--- src/rtl/ram_port_arbiter.sv ---
// Two-requester round-robin arbiter for a single-port sync-read RAM, with
// locked bursts capped at MAX_LOCK beats and registered read-valid routing.
module ram_port_arbiter #(
  parameter int AWIDTH   = 3,
  parameter int DWIDTH   = 32,
  parameter int MAX_LOCK = 4
) (
  input  logic              clock,
  input  logic              reset_n,
  input  logic              req0,
  input  logic              req1,
  input  logic              we0,
  input  logic              we1,
  input  logic              lock0,
  input  logic              lock1,
  input  logic [AWIDTH-1:0] addr0,
  input  logic [AWIDTH-1:0] addr1,
  input  logic [DWIDTH-1:0] wdata0,
  input  logic [DWIDTH-1:0] wdata1,
  output logic              gnt0,
  output logic              gnt1,
  output logic              rvalid0,
  output logic              rvalid1,
  output logic [DWIDTH-1:0] rdata,
  output logic [AWIDTH-1:0] ram_addr,
  output logic [DWIDTH-1:0] ram_din,
  output logic              ram_we,
  input  logic [DWIDTH-1:0] ram_dout
);

  localparam int CW = (MAX_LOCK < 2) ? 1 : $clog2(MAX_LOCK + 1);

  typedef enum logic [1:0] {ARB, LOCK0, LOCK1} state_e;

  state_e          state_q, state_d;
  logic            rr_ptr_q, rr_ptr_d;
  logic [CW-1:0]   lock_cnt_q, lock_cnt_d;
  logic [1:0]      rvalid_q, rvalid_d;

  logic [1:0]      req, we, lock, gnt, acc;
  logic            own;

  assign req  = {req1, req0};
  assign we   = {we1, we0};
  assign lock = {lock1, lock0};

  // Grant selection: round-robin in ARB, exclusive to the owner while locked.
  always_comb begin
    gnt = '0;
    unique case (state_q)
      ARB: begin
        if (req[0] && req[1]) gnt[rr_ptr_q] = 1'b1;
        else                  gnt = req;
      end
      LOCK0:   gnt[0] = req[0];
      LOCK1:   gnt[1] = req[1];
      default: gnt = '0;
    endcase
  end

  assign acc  = req & gnt;
  assign gnt0 = gnt[0];
  assign gnt1 = gnt[1];

  always_comb begin
    ram_addr = '0;
    ram_din  = '0;
    ram_we   = 1'b0;
    if (gnt[1]) begin
      ram_addr = addr1;
      ram_din  = wdata1;
      ram_we   = we1;
    end else if (gnt[0]) begin
      ram_addr = addr0;
      ram_din  = wdata0;
      ram_we   = we0;
    end
  end

  always_comb begin
    state_d    = state_q;
    rr_ptr_d   = rr_ptr_q;
    lock_cnt_d = lock_cnt_q;
    own        = 1'b0;
    unique case (state_q)
      ARB: begin
        lock_cnt_d = '0;
        if (acc != 2'b00) begin
          own      = acc[1];
          rr_ptr_d = ~own;
          // A cap of one beat makes every burst a single access.
          if (lock[own] && (MAX_LOCK > 1)) begin
            state_d    = own ? LOCK1 : LOCK0;
            lock_cnt_d = CW'(1);
          end
        end
      end
      LOCK0, LOCK1: begin
        own = (state_q == LOCK1);
        if (!req[own]) begin
          state_d    = ARB;
          lock_cnt_d = '0;
        end else begin
          rr_ptr_d = ~own;
          if (lock[own] && ((lock_cnt_q + CW'(1)) < CW'(MAX_LOCK))) begin
            lock_cnt_d = lock_cnt_q + CW'(1);
          end else begin
            state_d    = ARB;
            lock_cnt_d = '0;
          end
        end
      end
      default: begin
        state_d    = ARB;
        lock_cnt_d = '0;
      end
    endcase
  end

  // Read data comes straight from the RAM; only the valid needs a flop.
  assign rvalid_d = acc & ~we;
  assign rvalid0  = rvalid_q[0];
  assign rvalid1  = rvalid_q[1];
  assign rdata    = ram_dout;

  always_ff @(posedge clock or negedge reset_n) begin
    if (!reset_n) begin
      state_q    <= ARB;
      rr_ptr_q   <= 1'b0;
      lock_cnt_q <= '0;
      rvalid_q   <= '0;
    end else begin
      state_q    <= state_d;
      rr_ptr_q   <= rr_ptr_d;
      lock_cnt_q <= lock_cnt_d;
      rvalid_q   <= rvalid_d;
    end
  end

endmodule

--- config.mk ---
export PLATFORM = asap7
export DESIGN_NAME = ram_port_arbiter
export DESIGN_NICKNAME = d
export VERILOG_FILES = /design/src/rtl/ram_port_arbiter.sv
export SDC_FILE = /design/constraint.sdc
export NUM_CORES = 1
export LEC_CHECK = 0
export BUFFER_PORTS_ARGS = -buffer_cell BUFx2_ASAP7_75t_R
export CAP_MARGIN = 20
export CORE_ASPECT_RATIO = 1.75
export CORE_UTILIZATION = 32
export CORNER = BC
export CTS_CLUSTER_SIZE = 25
export DETAILED_ROUTE_END_ITERATION = 10
export GPL_TIMING_DRIVEN = 0
export PLACE_DENSITY_LB_ADDON = 0.3
export SYNTH_ARGS = -nofsm -noshare
export SYNTH_HDL_FRONTEND = slang
export SYNTH_SLANG_ARGS = --single-unit
--- constraint.sdc ---
# times in ps, capacitances in fF
create_clock -name clock -period 226 [get_ports clock]
set_input_delay 33.9 -clock clock [delete_from_list [all_inputs] [get_ports clock]]
set_output_delay 33.9 -clock clock [all_outputs]
set_load 2 [all_outputs]
==> reports/metrics.csv, run 1 <==
metric,value,unit
Vias/cell,5.46,
Total GRT Usage,0.0896,
Core ar.,41.1,µm²
"Data arrival, critical path",187,ps
Max H-tree Level,1,
clock power share,0.136,
post-route ant nets,0,
Fill cells,263,
Final min period,221,ps
Avg WL per Cell,1.70,µm
Top delay family on crit path,buffers and inverters,
worst skew pair latency,28,ps
leakage,0.0137,µW
Synth-to-Final Area Change,96.4,%
Syn Area/Cell,0.121,µm²
vias in the first global route,1838,
Yosys reg bits,7,
drt pass-1 iters,2,
Critical path buffers and inverters,3,
Crit-path slowest cell,DFFASRHQNx1,
share of layout cells above drive strength 1,0.839,
status,completed,
port buffer count,149,
Slew @ Worst Pin,39.9,ps
M2 WL,165,µm
Tcrit/Tclk final,0.977,
# diodes,0,
worst min path class,in2async,
row cnt,31,
first-pass GRT wire length,852,µm
largest stage delay on the critical path,52,ps
# DRC,0,
switch share,0.379,
power density over the cells,11500,mW/mm²
die area,74.4,µm²
I/O pin total,182,
crit-path cells,"NAND2x2, AOI21x1, BUFx4f, BUFx6f, AO22x2, BUFx2",
Synth area leaders,"AO22x2 23%, DFFASRHQNx1 19%, BUFx2 17%",
Max Freq,4530,MHz
Vias,1834,
WS Path Type,reg2out,
post-synth cell types,24,
Final Hold Violating Endpoints,0,
DP HPWL,526,µm
cells after synthesis,114,
Max-slew headroom,0.875,
M3 routed WL,213,µm
maxcap violations,0,
Synth area leader,AO22x2,
internal power,193,µW
CTS tree,built,
Worst Clk Skew,1.65,ps
critical path launch point type,flop,
Final Max Slew Viols,0,
dpl ws,33.5,ps
post-synthesis sequential area ratio,0.192,
final worst slack,5.10,ps
Fin Setup TNS,0,ps
# Post-CTS Setup Buffers,0,
Sequential Power Share,0.150,
Worst Path Required,192,ps
Final Net Count,385,
GPL Wtd Cong,0.536,
"CTS clk-pin slew, worst paths",12,ps
final setup violation count,0,
synthesized area,13.8,µm²
drt total wl,572,µm
WL M4,98,µm
CTS Root Cell,BUFx2,
placed insts,331,
Initial Util,0.336,
power share of the combinational group,0.715,
Finished Layout Cells,336,
CTS hold repair buffers,0,
GR Overflow Total,0,
Die H,10.7,µm
Max Buffers Root-to-Sink,2,
Ys Warns,1,
worst vdd ir,0.00386,V
crit path max fanout,10,
CTS buffer count,3,
NetSw,118,µW
First DRT Iteration DRCs,23,
Crit. End Element,output port,
CTS sink count,7,
hold slack,0.661,ps
largest net degree at the start of global routing,11,
number of gates resized after cts,0,
Die W,6.97,µm
Yosys top cell area share,0.232,
power groups by stage:
| stage | Sequential [µW] | Combinational, µW | Clock, µW |
|---|---|---|---|
| 2_1_floorplan | 46.6 | 129 | 0 |
| 3_3_place_gp | 47.2 | 222 | 0 |
| 3_5_place_dp | 47.5 | 223 | 0 |
| 4_1_cts | 46.7 | 223 | 42.2 |
| 5_1_grt | 46.9 | 231 | 44.0 |
| 6_report | 46.5 | 222 | 42.1 |
state kept, by name, indices dropped and copies added (netlist names):
signal / cells
lock_cnt_q: 2
rvalid_q: 2
state_q: 2
rr_ptr_q: 1
worst paths after layout:
kind,from,to,slack [ps],depth (start not counted)
worst min register to register,lock_cnt_q[0]$_DFF_PN0_,lock_cnt_q[0]$_DFF_PN0_,52,1
worst min-delay path,reset_n,state_q[1]$_DFFE_PN0P_,0.7,1
max in group asynchronous,reset_n,rvalid_q[0]$_DFF_PN0_,213,1
min in group clock,we1,rvalid_q[1]$_DFF_PN0_,14,2
worst max-delay path,state_q[0]$_DFFE_PN0P_,ram_din[13],5,6
worst max register to register,state_q[0]$_DFFE_PN0P_,state_q[0]$_DFFE_PN0P_,78,5
stage by stage:
step,power [µW],util,instance area (µm²)
final,311,0.659,27.1
after global routing,322,0.659,27.1
after CTS,312,0.657,27.0
after detailed placement,270,0.650,26.7
after global placement,269,0.650,26.7
after floorplan,175,-,14.1
cells in the final DEF (no fill, tap or decap):
cell type,n
AOI21x1,1
DFFASRHQNx1,7
AND2x4,1
AO22x1,14
BUFx3,3
OA21x2,3
OA22x2,1
INVx1,7
XOR2x2,1
INVx2,1
OA221x2,1
OR2x2,1
BUFx4f,2
AO22x2,22
AND2x2,4
BUFx6f,3
AND3x1,2
BUFx2,186
NAND2x1,1
AO32x1,2
NOR2x1,1
NAND2x2,1
TIEHIx1,7
AO21x1,2
routing by layer:
metal	track usage	share of wire	vias up
M6	0	0	0
M5	0.0840	0.17	0
M1	-	-	696
M3	0.148	0.37	203
M2	0.169	0.29	832
M7	0	0	-
M4	0.0481	0.17	103
synthesized netlist by cell type:
cell	count
AO21x1	2
AND2x2	4
AO32x1	2
NAND2x1	1
BUFx2	33
BUFx6f	3
XOR2x2	1
OA21x2	3
NOR2x1	1
AO22x2	22
AOI21x1	1
NAND2x2	1
AND2x4	1
AND3x1	2
TIEHIx1	1
OA221x2	1
OA22x2	1
OR2x2	1
AO22x1	14
BUFx4f	2
INVx2	1
INVx1	7
DFFASRHQNx1	7
BUFx3	2
cells by family after synthesis:
group,after synthesis,synth area share
other,1,0.00317
xor gates and xnor gates,1,0.0116
DFF,7,0.192
buffers and inverters,48,0.262
AOI/OAI and AO/OA,46,0.453
and+or+nand+nor,11,0.0781
worst reg2reg max path, delay by kind of cell, from the launching register on:
kind                   cells  stage delay [ps]
AOI/OAI and AO/OA          2               37
buffers and inverters      2               27
DFF                        1               52
and+or+nand+nor            1               20
final cells by class:
| type | count | area [µm²] | share of cell area |
|---|---|---|---|
| clock buffer | 4 | 0.292 | 0.0108 |
| tie | 7 | 0.306 | 0.0113 |
| multi-input combinational | 58 | 7.49 | 0.276 |
| tap | 62 | 1.81 | 0.0667 |
| buffer | 40 | 3.25 | 0.120 |
| sequential | 7 | 2.65 | 0.0978 |
| inverter | 8 | 0.365 | 0.0134 |
| timing repair buffer | 150 | 10.9 | 0.404 |
Power figures use the tool's default switching activity.
==> inputs of run 2 (changes only) <==
HOLD_SLACK_MARGIN = 6.0   (was not set)
==> run 2 against run 1 <==
Net effect:
- critical path type unchanged
- die area stayed put
- global-route usage about the same
- largest power group unchanged
- highest routed layer unchanged
- critical endpoint unchanged
- worst hold slack better by 12 ps
- design area grew 0.27%
- critical path depth stayed put
- utilization grew 0.18 points
==> reports/metrics.csv, run 2 (synthesis gave the netlist of run 1 again) <==
metric,value,unit
Max Buffers Root-to-Sink,2,
WS Path Type,reg2out,
Finished Layout Cells,337,
hold slack,12.4,ps
post-route ant nets,0,
"Data arrival, critical path",187,ps
row cnt,31,
Sequential Power Share,0.149,
CTS sink count,7,
DP HPWL,526,µm
worst min path class,in2async,
Final Util,0.661,
port buffer count,149,
GPL Wtd Cong,0.536,
Vias,1840,
crit-path cells,"NAND2x2, AOI21x1, BUFx4f, BUFx6f, AO22x2, BUFx2",
Power Total,311,µW
drt total wl,574,µm
share of layout cells above drive strength 1,0.840,
CTS Root Cell,BUFx2,
Max-slew headroom,0.875,
CTS buffer count,3,
"commonest non-fill, non-tap cells in the layout","187 x BUFx2, 22 x AO22x2, 14 x AO22x1",
Die H,10.7,µm
CTS tree,built,
Largest regs,"lock_cnt_q: 2 flops, rvalid_q: 2 flops, state_q: 2 flops",
switch share,0.379,
Worst Clk Skew,1.65,ps
number of gates resized after cts,0,
clock power share,0.135,
Vias/cell,5.46,
worst vdd ir,0.00386,V
drt pass-1 iters,2,
worst skew pair latency,28,ps
critical path launch point type,flop,
status,completed,
crit path max fanout,10,
maxcap violations,0,
placed insts,331,
Die W,6.97,µm
NetSw,118,µW
first-pass GRT wire length,855,µm
"commonest non-fill, non-tap cell in the layout",BUFx2,
Max H-tree Level,1,
internal power,193,µW
Final min period,221,ps
largest stage delay on the critical path,52,ps
vias in the first global route,1842,
Final Max Slew Viols,0,
I/O pin total,182,
Total GRT Usage,0.0898,
Worst Path Required,192,ps
power density over the cells,11400,mW/mm²
Synth-to-Final Area Change,96.9,%
# DRC,0,
Final Net Count,386,
power share of the combinational group,0.715,
leakage,0.0138,µW
largest net degree at the start of global routing,11,
First DRT Iteration DRCs,22,
Max Freq,4530,MHz
Final Hold Violating Endpoints,0,
"CTS clk-pin slew, worst paths",12,ps
Initial Util,0.336,
GR Overflow Total,0,
# diodes,0,
Core ar.,41.1,µm²
Crit-path slowest cell,DFFASRHQNx1,
Tcrit/Tclk final,0.977,
Slew @ Worst Pin,39.9,ps
final setup violation count,0,
Crit. End Element,output port,
Avg WL per Cell,1.70,µm
die area,74.4,µm²
==> run 2: final timing paths <==
kind	slack (ps)	to	startpoint	cells after the start
hold / removal	12	state_q[1]$_DFFE_PN0P_	reset_n	2
setup / recovery	5	ram_din[13]	state_q[0]$_DFFE_PN0P_	6
max in group asynchronous	201	rvalid_q[0]$_DFF_PN0_	reset_n	2
hold reg to reg	52	lock_cnt_q[0]$_DFF_PN0_	lock_cnt_q[0]$_DFF_PN0_	1
setup reg to reg	78	state_q[0]$_DFFE_PN0P_	state_q[0]$_DFFE_PN0P_	5
min in group clock	14	rvalid_q[1]$_DFF_PN0_	we1	2
==> run 2: worst max-delay path: cells and delay by family (launching register included) <==
kind | cells | cell delay (ps)
AOI/OAI and AO/OA | 2 | 32
and+or+nand+nor | 1 | 17
buffers and inverters | 3 | 55
DFF | 1 | 52
==> run 2: power by group through the flow <==
stage / clock, µW / sequential (µW) / combinational (µW)
global route: 44.0 / 46.9 / 232
finish: 42.1 / 46.5 / 223
detailed placement: 0 / 47.5 / 223
floorplan: 0 / 46.6 / 129
CTS: 42.2 / 46.7 / 224
global placement: 0 / 47.2 / 222
==> run 2: area by class of cell <==
type                       count  area (µm²)
fill                         262        13.9
timing repair buffer         151        11.0
multi-input combinational     58        7.49
buffer                        40        3.25
sequential                     7        2.65
tap                           62        1.81
inverter                       8       0.365
tie                            7       0.306
clock buffer                   4       0.292
==> run 2: per-stage QoR <==
stage	area (µm²)	setup slack (ps)	TNS, ps
final	27.2	5.10	0
after floorplan	14.1	55.7	0
after global placement	26.7	34.3	0
after global routing	27.2	-0.184	-0.184
after CTS	27.1	1.63	0
after detailed placement	26.7	33.5	0
==> run 2: layer usage <==
layer	wire (µm)	share of wire	GRT usage
M2	165	0.29	0.169
M3	215	0.37	0.149
M4	97	0.17	0.0476
M5	95	0.17	0.0840
M6	0	0	0
M7	0	0	0
==> run 2: timing repair <==
action,4_1_cts,5_1_grt
endpoints found under the setup margin,0,22
setup buffers,0,1
hold endpoints to repair,7,0
hold buffers,1,0
==> inputs of run 3 (changes only) <==
CTS_BUF_LIST = BUFx4_ASAP7_75t_R BUFx8_ASAP7_75t_R BUFx16f_ASAP7_75t_R   (was not set)
REMOVE_ABC_BUFFERS = 1   (was not set)
==> run 3 against run 2 <==
Net effect:
- global-route usage rose by 0.068 points
- sequential power grew 1%
- clock power is 38% higher
- setup slack better by 0.54 ps
- via count fell by 18%
- combinational power is 17% lower
- power down 6.8%
- worst hold slack got worse by 5.4 ps
- utilization shrank 12 points
- die area stayed put
- flip-flop and latch count unchanged
- sequential share of layout area is 2.2 points higher
- critical path type unchanged
- critical endpoint is now ram_addr[0]
- largest cell class unchanged
==> reports/metrics.csv, run 3 (synthesis gave the netlist of run 1 again) <==
metric,value,unit
"commonest non-fill, non-tap cells in the layout","118 x BUFx2, 22 x AO22x2, 14 x AO22x1",
Worst Clk Skew,0.707,ps
Fin Setup TNS,0,ps
first-pass GRT wire length,805,µm
port buffer count,117,
"CTS clk-pin slew, worst paths",9,ps
status,completed,
Worst Path Required,192,ps
GPL Wtd Cong,0.613,
Vias/cell,5.64,
Max-slew headroom,0.842,
# diodes,0,
I/O pin total,182,
Final Hold Violating Endpoints,0,
worst min path class,in2reg,
Initial Util,0.336,
M3 routed WL,160,µm
final setup violation count,0,
Final Max Slew Viols,0,
final worst slack,5.64,ps
maxcap violations,0,
share of layout cells above drive strength 1,0.786,
Max Freq,4540,MHz
FF-to-FF End,state_q[1]$_DFFE_PN0P_,
First DRT Iteration DRCs,10,
Vias,1511,
R2R Setup Slk,44,ps
Synth-to-Final Area Change,60.2,%
worst vdd ir,0.00431,V
Slew @ Worst Pin,50.5,ps
dpl ws,14.6,ps
DP HPWL,504,µm
Crit. End Element,output port,
largest net degree at the start of global routing,24,
Die H,10.7,µm
die area,74.4,µm²
CTS tree,built,
"commonest non-fill, non-tap cell in the layout",BUFx2,
CTS sink count,7,
Final min period,220,ps
worst skew pair latency,34,ps
M2 WL,133,µm
WS Path Type,reg2out,
vias in the first global route,1590,
CTS buffer count,3,
Max Buffers Root-to-Sink,2,
# DRC,0,
Max H-tree Level,1,
number of gates resized after cts,0,
Total GRT Usage,0.0905,
crit path max fanout,23,
GR Overflow Total,0,
Core ar.,41.1,µm²
CP startpoint,state_q[0]$_DFFE_PN0P_,
min-delay src,we1,
Final Net Count,317,
CTS Root Cell,BUFx4,
critical path launch point type,flop,
row cnt,31,
Die W,6.97,µm
Tcrit/Tclk final,0.975,
Fill cells,230,
post-route ant nets,0,
leakage,0.0107,µW
Avg WL per Cell,2.15,µm
Crit-path slowest cell,DFFASRHQNx1,
CP endpoint,ram_addr[0],
Largest regs,"lock_cnt_q: 2 flops, rvalid_q: 2 flops, state_q: 2 flops",
drt total wl,575,µm
crit-path cells,"NAND2x2, AOI21x1, BUFx10, AO22x1, BUFx2",
RSZ-0062 raised after global routing,false,
WL M4,205,µm
Critical R2R Launch,state_q[0]$_DFFE_PN0P_,
power density over the cells,13100,mW/mm²
drt pass-1 iters,3,
"Data arrival, critical path",186,ps
largest stage delay on the critical path,52,ps
R2R cell count,6,
run 3: cell type report:
| type | instances | area [µm²] | share of cell area |
|---|---|---|---|
| inverters | 8 | 0.365 | 0.0165 |
| repair buffers | 121 | 8.98 | 0.406 |
| flip-flops and latches | 7 | 2.65 | 0.120 |
| multi-input cells | 59 | 7.60 | 0.343 |
| tie cells | 7 | 0.306 | 0.0138 |
| clock buffers | 4 | 0.408 | 0.0185 |
| well taps | 62 | 1.81 | 0.0817 |
run 3: metal layers:
metal  share of wire  global-route usage
M6             0.035              0.0344
M7                 0                   0
M5             0.094              0.0417
M2              0.23               0.127
M3              0.28               0.114
M4              0.36               0.166
run 3: repair_timing:
| item | CTS | global route |
|---|---|---|
| endpoints found under the setup margin | 37 | 0 |
| endpoints found under the hold margin | 7 | 0 |
| hold buffers | 1 | 0 |
| setup buffers | 2 | 0 |
run 3: through the flow:
stage          power (µW)  utilization  instances  hold slack, ps  cell area (µm²)
2_1_floorplan         144            -         80            17.0             10.8
3_3_place_gp          228        0.514        259            39.0             21.2
3_5_place_dp          229        0.519        260            39.0             21.4
4_1_cts               293        0.538        268            6.97             22.1
5_1_grt               301        0.538        268            7.28             22.1
6_report              290        0.538        268            6.99             22.1
run 3: worst min-delay path by stage:
stage	endpoint	slack (ps)	depth (start not counted)
2_1_floorplan	lock_cnt_q[0]$_DFF_PN0_	17	0
3_3_place_gp	state_q[1]$_DFFE_PN0P_	39	1
3_5_place_dp	state_q[1]$_DFFE_PN0P_	39	1
4_1_cts	rvalid_q[1]$_DFF_PN0_	7	2
5_1_grt	rvalid_q[1]$_DFF_PN0_	7	2
6_report	rvalid_q[1]$_DFF_PN0_	7	2
run 3: worst max-delay path: cells and delay by family (launching register included):
kind,cells,cell delay (ps)
AO/OA/AOI/OAI,2,34
buffers and inverters,2,40
flip-flops,1,52
AND/OR/NAND/NOR,1,20
run 3: power breakdown:
group | internal [µW] | switching, µW | total (µW)
logic | 104 | 80.5 | 185
clock network | 41.8 | 16.4 | 58.3
registers | 40.5 | 6.58 | 47.1
